`src/rtl/bp_pkg.sv`:
```
// Shared types and counter helpers for the branch predictor.
package bp_pkg;

  // Default geometry of the predictor table.
  localparam int XLEN_DEF     = 32;
  localparam int ENTRIES_DEF  = 64;
  localparam int TAG_BITS_DEF = 8;
  localparam int CTR_BITS_DEF = 2;

  // Counter value written when a taken branch allocates a new entry.
  localparam logic [CTR_BITS_DEF-1:0] CTR_WEAK_TAKEN =
    CTR_BITS_DEF'(32'd1 << (CTR_BITS_DEF - 1));

  // One predictor entry at the default geometry.
  typedef struct packed {
    logic                    valid;
    logic [TAG_BITS_DEF-1:0] tag;
    logic [XLEN_DEF-1:0]     target;
    logic [CTR_BITS_DEF-1:0] ctr;
  } bp_entry_t;

  // Saturating increment; width-agnostic so any counter width can use it.
  function automatic logic [31:0] sat_inc(input logic [31:0] value,
                                          input logic [31:0] max_value);
    logic [31:0] result;
    if (value >= max_value) begin
      result = max_value;
    end else begin
      result = value + 32'd1;
    end
    return result;
  endfunction

  // Saturating decrement, floor at zero.
  function automatic logic [31:0] sat_dec(input logic [31:0] value);
    logic [31:0] result;
    if (value == 32'd0) begin
      result = 32'd0;
    end else begin
      result = value - 32'd1;
    end
    return result;
  endfunction

endpackage

```
`src/rtl/bp_sat_counter.sv`:
```
// Next-state logic of a CTR_BITS-wide saturating up/down counter.
module bp_sat_counter
  import bp_pkg::*;
#(
  parameter int CTR_BITS = 2
) (
  input  logic [CTR_BITS-1:0] ctr,
  input  logic                taken,
  output logic [CTR_BITS-1:0] ctr_next
);

  localparam logic [31:0] CTR_MAX = 32'((64'd1 << CTR_BITS) - 64'd1);

  logic [31:0] ctr_wide_s;

  assign ctr_wide_s = 32'(ctr);

  // Step toward taken or not-taken, clamping at both ends.
  always_comb begin
    ctr_next = '0;
    if (taken) begin
      ctr_next = CTR_BITS'(sat_inc(ctr_wide_s, CTR_MAX));
    end else begin
      ctr_next = CTR_BITS'(sat_dec(ctr_wide_s));
    end
  end

endmodule

```
`src/rtl/branch_predictor.sv`:
```
// Direct-mapped BTB with per-entry saturating counters. Lookup is
// combinational on the fetch PC; resolved branches from ID train the
// table at the next rising edge. Two free-running perf counters.
module branch_predictor
  import bp_pkg::*;
#(
  parameter int XLEN     = XLEN_DEF,
  parameter int ENTRIES  = ENTRIES_DEF,
  parameter int TAG_BITS = TAG_BITS_DEF,
  parameter int CTR_BITS = CTR_BITS_DEF,
  parameter int INIT_CTR = 1
) (
  input  logic            clk_i,
  input  logic            rst_i,
  input  logic [XLEN-1:0] pc_if_i,
  output logic            pred_hit_o,
  output logic            pred_taken_o,
  output logic [XLEN-1:0] pred_target_o,
  input  logic            upd_valid_i,
  input  logic [XLEN-1:0] upd_pc_i,
  input  logic            upd_taken_i,
  input  logic [XLEN-1:0] upd_target_i,
  input  logic            upd_mispred_i,
  output logic [31:0]     perf_updates_o,
  output logic [31:0]     perf_mispred_o
);

  localparam int IDX_BITS = $clog2(ENTRIES);
  localparam int TAG_LSB  = 2 + IDX_BITS;
  localparam logic [CTR_BITS-1:0] CTR_INIT_S = CTR_BITS'(INIT_CTR);
  localparam logic [CTR_BITS-1:0] CTR_WEAK_TAKEN_S =
    CTR_BITS'(32'd1 << (CTR_BITS - 1));

  // Table storage, one flop set per entry.
  logic [ENTRIES-1:0]  valid_r;
  logic [TAG_BITS-1:0] tag_r    [ENTRIES];
  logic [XLEN-1:0]     target_r [ENTRIES];
  logic [CTR_BITS-1:0] ctr_r    [ENTRIES];

  logic [31:0] perf_updates_r;
  logic [31:0] perf_mispred_r;

  // Lookup side.
  logic [IDX_BITS-1:0] lk_idx_s;
  logic [TAG_BITS-1:0] lk_tag_s;
  logic                lk_hit_s;
  logic                lk_taken_s;

  // Update side.
  logic [IDX_BITS-1:0] upd_idx_s;
  logic [TAG_BITS-1:0] upd_tag_s;
  logic                upd_hit_s;
  logic [CTR_BITS-1:0] upd_ctr_s;
  logic [CTR_BITS-1:0] upd_ctr_next_s;

  assign lk_idx_s  = pc_if_i[2 +: IDX_BITS];
  assign lk_tag_s  = pc_if_i[TAG_LSB +: TAG_BITS];
  assign upd_idx_s = upd_pc_i[2 +: IDX_BITS];
  assign upd_tag_s = upd_pc_i[TAG_LSB +: TAG_BITS];

  // Low PC bits and bits above the tag do not take part in indexing.
  logic unused_upd_pc_s;
  if (TAG_LSB + TAG_BITS < XLEN) begin : g_upper_unused
    assign unused_upd_pc_s = ^{upd_pc_i[1:0], upd_pc_i[XLEN-1:TAG_LSB+TAG_BITS]};
  end else begin : g_no_upper
    assign unused_upd_pc_s = ^upd_pc_i[1:0];
  end

  // Combinational lookup against the pre-update table contents.
  always_comb begin
    lk_hit_s   = 1'b0;
    lk_taken_s = 1'b0;
    if (valid_r[lk_idx_s] && (tag_r[lk_idx_s] == lk_tag_s)) begin
      lk_hit_s   = 1'b1;
      lk_taken_s = ctr_r[lk_idx_s][CTR_BITS-1];
    end else begin
      lk_hit_s   = 1'b0;
      lk_taken_s = 1'b0;
    end
  end

  // Drive prediction outputs; fall through to the sequential PC when not taken.
  always_comb begin
    pred_hit_o    = lk_hit_s;
    pred_taken_o  = lk_taken_s;
    pred_target_o = pc_if_i + XLEN'(4);
    if (lk_taken_s) begin
      pred_target_o = target_r[lk_idx_s];
    end else begin
      pred_target_o = pc_if_i + XLEN'(4);
    end
  end

  // Hit detection and current counter of the entry being trained.
  always_comb begin
    upd_hit_s = 1'b0;
    upd_ctr_s = ctr_r[upd_idx_s];
    if (valid_r[upd_idx_s] && (tag_r[upd_idx_s] == upd_tag_s)) begin
      upd_hit_s = 1'b1;
    end else begin
      upd_hit_s = 1'b0;
    end
  end

  bp_sat_counter #(
    .CTR_BITS (CTR_BITS)
  ) u_sat_counter (
    .ctr      (upd_ctr_s),
    .taken    (upd_taken_i),
    .ctr_next (upd_ctr_next_s)
  );

  // Valid bits, counters and perf counters: reset clears history, updates train.
  always_ff @(posedge clk_i) begin
    if (rst_i) begin
      valid_r        <= '0;
      for (int i = 0; i < ENTRIES; i++) begin
        ctr_r[i] <= CTR_INIT_S;
      end
      perf_updates_r <= 32'd0;
      perf_mispred_r <= 32'd0;
    end else if (upd_valid_i) begin
      perf_updates_r <= perf_updates_r + 32'd1;
      if (upd_mispred_i) begin
        perf_mispred_r <= perf_mispred_r + 32'd1;
      end
      if (upd_hit_s) begin
        ctr_r[upd_idx_s] <= upd_ctr_next_s;
      end else if (upd_taken_i) begin
        valid_r[upd_idx_s] <= 1'b1;
        ctr_r[upd_idx_s]   <= CTR_WEAK_TAKEN_S;
      end
    end
  end

  // Tag and target need no reset: a taken update (hit or allocate) rewrites both.
  always_ff @(posedge clk_i) begin
    if (!rst_i && upd_valid_i && upd_taken_i) begin
      tag_r[upd_idx_s]    <= upd_tag_s;
      target_r[upd_idx_s] <= upd_target_i;
    end
  end

  assign perf_updates_o = perf_updates_r;
  assign perf_mispred_o = perf_mispred_r;

endmodule

```
`config.mk`:
```
export PLATFORM = ihp-sg13g2
export DESIGN_NAME = branch_predictor
export DESIGN_NICKNAME = d
export VERILOG_FILES = /design/src/rtl/bp_pkg.sv /design/src/rtl/bp_sat_counter.sv /design/src/rtl/branch_predictor.sv
export SDC_FILE = /design/constraint.sdc
export NUM_CORES = 2
export LEC_CHECK = 0
export BUFFER_PORTS_ARGS = -buffer_cell sg13g2_buf_2
export CORE_AREA = 17 17 743 890
export CTS_CLUSTER_SIZE = 4
export DETAILED_ROUTE_END_ITERATION = 10
export DIE_AREA = 0 0 760 907
export GPL_TIMING_DRIVEN = 0
export PLACE_DENSITY = 0.66
export SYNTH_ARGS = -nofsm -noshare
export SYNTH_HDL_FRONTEND = slang
export SYNTH_HIERARCHICAL = 1
export SYNTH_SLANG_ARGS = --single-unit
export TNS_END_PERCENT = 20
```
`constraint.sdc`:
```
create_clock -name clk_i -period 8.4 [get_ports clk_i]
set_clock_uncertainty 0.1 [all_clocks]
set_input_delay 0.84 -clock clk_i [delete_from_list [all_inputs] [get_ports clk_i]]
set_output_delay 0.84 -clock clk_i [all_outputs]
set_load 0.02 [all_outputs]
```
# After elaboration in Yosys (flattened, before gate mapping)
# Memory sizes are Yosys's and may differ from the RTL's.
# Index checks and enable logic that the tools add are counted.
[totals]
ff_bits = 128
ramBits = 2688
inputBits = 101
output_inout_bits = 98
word_cells = 60
memories = 3
[op_classes]
addsub = 5
n_lt_le_gt_ge = 4
n_eq_ne = 2
n_mux = 30
n_bitwise = 3
reduce_logical = 10
[memory_table]
columns = ["memory", "depth", "word_bits", "read_ports", "rd_clocked_by_memory_dff", "wr", "line", "rtl"]
rows = [
  ["target_r", 64, 32, 1, 0, 1, "branch_predictor.sv:37", "logic [XLEN-1:0] target_r [ENTRIES];"],
  ["tag_r", 64, 8, 2, 0, 1, "branch_predictor.sv:36", "logic [TAG_BITS-1:0] tag_r [ENTRIES];"],
  ["ctr_r", 64, 2, 2, 0, 64, "branch_predictor.sv:38", "logic [CTR_BITS-1:0] ctr_r [ENTRIES];"],
]
[op_table]
columns = ["operator", "count"]
rows = [
  ["$add 32x1->32 const B", 2],
  ["$or 64x64->64", 1],
  ["$add 32x3->32 const B", 1],
  ["$logic_not 32->1", 1],
  ["$mux 32", 1],
  ["$mux 1", 20],
  ["$eq 8x8->1", 2],
  ["$lt 6x7->1 const B", 2],
  ["$bmux 1 s6", 2],
  ["$mux 2", 5],
  ["$demux 1 s6", 1],
  ["$ge 6x1->1 const B", 1],
  ["$mux 6", 1],
  ["$logic_and 1x1->1", 5],
  ["$reduce_and 3->1", 1],
  ["$add 2x1->2 const B", 1],
  ["$ge 2x2->1 const B", 1],
  ["$reduce_and 2->1", 1],
  ["$reduce_or 2->1", 1],
  ["$sub 2x1->2 const B", 1],
  ["$logic_not 1->1", 1],
  ["$not 1->1", 1],
  ["$or 1x1->1", 1],
]

# Depth between registers and ports, before layout
[depth]
word_depth = 11
depth_mapped = 21
ltp_nobuf = 13

# Hierarchy
# The synthesis kept the hierarchy.
[modules_own_cells]
columns = ["module", "instances", "cells_per_inst", "area_per_inst_um2", "seq_area_each_um2"]
rows = [
  ["branch_predictor", 1, 9591, 251649.8, 137952.5],
  ["bp_sat_counter", 1, 6, 54.4, 0.0],
]

# Least setup slack after synthesis
# Ideal clock, no wire load.
[synth_path]
kind = "input-to-output"
start = "input port pc_if_i[2]"
end = "output port pred_target_o[10]"
arrival_time_ns = 2.740
required_time_ns = 7.460
setup_slack_ns = 4.720
stages = 12
n_path_buf = 8
path_cell_list = "buf_4 > buf_4 > buf_4 > buf_8 > buf_4 > buf_2 > buf_4 > buf_2 > mux4_1 > mux4_1 > mux4_1 > mux2_1"
[synth_between]
elab_chain_len = 5
elab_cells_between_ends = 10
cone_classes = "add/sub: 1; eq/ne: 1; mux: 4; reduce/logical: 1; memory: 3"
[synth_rtl]
columns = ["element", "line", "rtl"]
rows = [
  ["start: declaration", "branch_predictor.sv:15", "input logic [XLEN-1:0] pc_if_i,"],
  ["$mem_v2 64x8 / $bmux 1 s6 (equally long branches)", "-", ""],
  ["$eq 8x8->1 / $mux 1 (equally long branches)", "branch_predictor.sv:73", "if (valid_r[lk_idx_s] && (tag_r[lk_idx_s] == lk_tag_s)) begin"],
  ["$logic_and 1x1->1", "branch_predictor.sv:73", ""],
  ["$mux 1", "branch_predictor.sv:73", ""],
  ["$mux 32 *", "branch_predictor.sv:87", "if (lk_taken_s) begin"],
  ["end: declaration", "branch_predictor.sv:18", "output logic [XLEN-1:0] pred_target_o,"],
]
# Mark *: on every way between the ends. The rest lies on a longest branch, timed or not. The select of a mux whose other input is x is not followed.

# Worst setup path after layout
[layout_path]
start = "input port pc_if_i[3]"
end = "output port pred_target_o[27]"
# The elaborated chain is that of the path after synthesis.

==> impl_metrics.csv <==
group,metric,value,unit
status,run_status,"complete, but fails checks",
status,violations,"max-fanout violations",
synth,ys_ff_latch,2816,
floorplanning,die-width,760,um
worst_setup_path,cpMaxStageDelayCell,"o21ai_1",
worst_setup_path,crit_path_start_kind,"input port",
place,dpl.hpwl,647000,um
route,drc,0,
synth,yosysTopAreaCellShare,54.8,%
finish,final_util,51.4,%
floorplanning,die_h,907,um
finish,seqCellArea,0.138,sq mm
place,dpl-instance-area,0.280,sq mm
route,ant_nets,0,
pwr,irDropWorstVdd,0.00742,V
timing,worstMarginPinSlew,1.02,ns
synth,yosys_warnings,4,
synth,ys_types,36,
global_route,grt_start_max_net_pins,17,
pwr,pwr-share-clk,51.4,%
worst_setup_path,crit_top_cell,"buf_1",
finish,drive_gt1_share,10.5,%
clock_network,cts_tree,"done",
route,avgViaCountPerCell,7.01,
global_route,grt_pass1_vias,98319,
global_route,grt_pass1_wl,1060000,um
timing,setup_viol_count_final,0,
pwr,switching_share,17.1,%
floorplanning,dieArea,0.689,sq mm
worst_setup_path,worstPathArrival,7.29,ns
pwr,p_leak,21900,nW
pwr,share_seq_of_total_power,43.4,%
floorplanning,core_area,0.631,sq mm
pwr,p_int,36.6,mW
clock_network,cts_max_path_buffers,5,
finish,fin_nets,14470,
pwr,power,44.2,mW
timing,drv_fanout,10,
clock_network,cts_buffers,901,
floorplanning,top_level_ports,199,
pwr,pwr-share-comb,5.3,%
place,io_buffers,118,
global_route,track_usage,14.8,%
synth,ys_seq_area_share,54.8,%
place,place.gp.congestion,0.564,
global_route,antenna_found_initial,43,
finish,final_cell_mix,"2816 x dfrbpq_1, 2816 x tiehi, 2791 x mux2_1",
floorplanning,initial_core_util,39.9,%
timing,fmax,0.121,GHz
job,cap_violations,0,
worst_setup_path,critPathCaptureType,"output pin",
worst_setup_path,cp.required,7.46,ns
worst_hold_path,hold_class,"flop to flop",
timing,relSlewSlack,59.3,%
timing,min_period_over_period,98.0,%
finish,syn2layout_area_growth,28.7,%
synth,synth_area_per_cell,26.2,sq um
synth,syn_inst,9597,
clock_network,cts.sinks,2816,
synth,synth_largest_area_cell,"dfrbpq_1",
clock_network,hold_buffers,0,
clock_network,insertion_delay,0.57,ns
worst_setup_path,crit_family,"buffers and inverters",
synth,ys.flop_type,"dfrbpq_1",
timing,hold_violations,0,
timing,rsz0062_at_grt,"no",
clock_network,htreeDepth,7,
finish,multi_input_area,0.102,sq mm
worst_setup_path,slowest_delay,0.67,ns
synth,synth_top_cells_by_area,"dfrbpq_1 55%, mux2_1 20%, mux4_1 13%",
clock_network,path_clk_slew,0.02,ns
finish,final_area,0.324,sq mm
pwr,power.switching,7.54,mW
global_route,gr-total-overflow,0,
worst_setup_path,cp_cell_sequence,"buf_4 -> buf_4 -> buf_1 -> buf_4 -> buf_1 -> buf_4 -> buf_1 -> buf_4 -> buf_1 -> buf_2 -> buf_1 -> buf_1 -> buf_1 -> mux4_1 -> mux4_1 -> a21oi_1 -> o21ai_1 -> mux2_1 -> buf_2",
synth,netlist_area,0.252,sq mm
worst_setup_path,crit_type,"input port to output pin",
timing,timing.setup.tns,0,ns
clock_network,cts-root-buf,"buf_16",
clock_network,cts_setup_buffers,0,
route,wirelength,818000,um
worst_setup_path,path_max_fanout,8,
timing,post-route-min-period,8.23,ns
route,drt_iter0_drc,10891,
route,avgRoutedWirePerCell,56.6,um
finish,fillCellCount,32207,
route,dr.pass1.iters,7,
pwr,power_density,136,mW/mm^2
timing,maxSlewViolCount,0,
clock_network,cts_resized,0,
worst_setup_path,r2r_setup_slack,4.78,ns
worst_setup_path,critPathBufInv,14,
route,vias,101297,
floorplanning,tapCellCount,0,
floorplanning,rows,230,
==> layer usage <==
layer	wire [um]	vias up	part of all wire, %	GRT usage [%]
Metal2	374000	49474	46	34.2
Metal4	98400	337	12	3.75
Metal3	338000	5840	41	22.3
Metal1	-	45646	-	-
Metal5	7100	-	0.87	0.317
==> registers in the layout, indices dropped and copies added (netlist names) <==
name            cells
ctr_r             128
perf_mispred_o     32
perf_updates_o     32
tag_r             512
target_r         2048
valid_r            64
==> cells in the mapped netlist, types with 3 or more instances <==
| cell | n |
|---|---|
| nor2_1 | 236 |
| inv_2 | 3 |
| inv_1 | 31 |
| and2_1 | 74 |
| nand3b_1 | 8 |
| or2_1 | 57 |
| dfrbpq_1 | 2816 |
| nand3_1 | 107 |
| and3_1 | 16 |
| mux4_1 | 889 |
| o21ai_1 | 144 |
| buf_8 | 51 |
| nor4_1 | 31 |
| buf_2 | 256 |
| buf_4 | 114 |
| nor3_1 | 77 |
| a221oi_1 | 104 |
| buf_1 | 799 |
| a21o_1 | 89 |
| mux2_1 | 2791 |
| nor2b_1 | 108 |
| nand2b_1 | 42 |
| nand2_1 | 268 |
| nand4_1 | 38 |
| a21oi_1 | 149 |
| or3_1 | 23 |
| and4_1 | 12 |
| a22oi_1 | 150 |
| buf_16 | 3 |
| xnor2_1 | 61 |
| and3_2 | 3 |
| xor2_1 | 40 |
==> kinds of logic after synthesis <==
logic type | count (synthesis) | synth area share [%]
AOI/OAI and AO/OA | 636 | 2.75
and+or+nand+nor | 1106 | 3.79
muxes | 3680 | 33.6
buffers and inverters | 1257 | 4.49
xor gates and xnor gates | 101 | 0.582
other | 1 | 0.00288
DFF | 2816 | 54.8
==> power groups by stage <==
| stage | combinational, mW | clock (mW) | sequential [mW] |
|---|---|---|---|
| 3_3_place_gp | 2.07 | 0 | 19.3 |
| 4_1_cts | 2.26 | 22.6 | 19.2 |
| 2_1_floorplan | 1.44 | 0 | 19.2 |
| 5_1_grt | 2.41 | 23.2 | 19.2 |
| 6_report | 2.32 | 22.7 | 19.2 |
| 3_5_place_dp | 2.24 | 0 | 19.3 |
==> final cells by class <==
| class | instances | area share, % |
|---|---|---|
| sequential | 2816 | 42.6 |
| timing repair buffer | 1054 | 2.43 |
| multi-input combinational | 5523 | 31.6 |
| antenna | 14 | 0.0235 |
| tie | 2816 | 6.31 |
| inverter | 34 | 0.0588 |
| buffer | 1223 | 3.43 |
| clock buffer | 965 | 13.5 |
==> through the flow <==
stage	setup slack (ns)	instances	hold slack (ns)
after floorplan	4.72	12412	0.192
after global placement	2.78	12530	0.208
after detailed placement	0.338	13466	0.209
after CTS	0.302	14431	0.215
after global routing	0.0976	14431	0.218
final	0.166	14445	0.213
==> final timing paths <==
kind              depth (start not counted)             from                end
setup / recovery                         19       pc_if_i[3]  pred_target_o[27]
hold / removal                            1  target_r[53][3]    target_r[53][3]
setup reg to reg                         14     tag_r[49][7]         valid_r[2]
hold reg to reg                           1  target_r[53][3]    target_r[53][3]
Power figures use the tool's default switching activity.
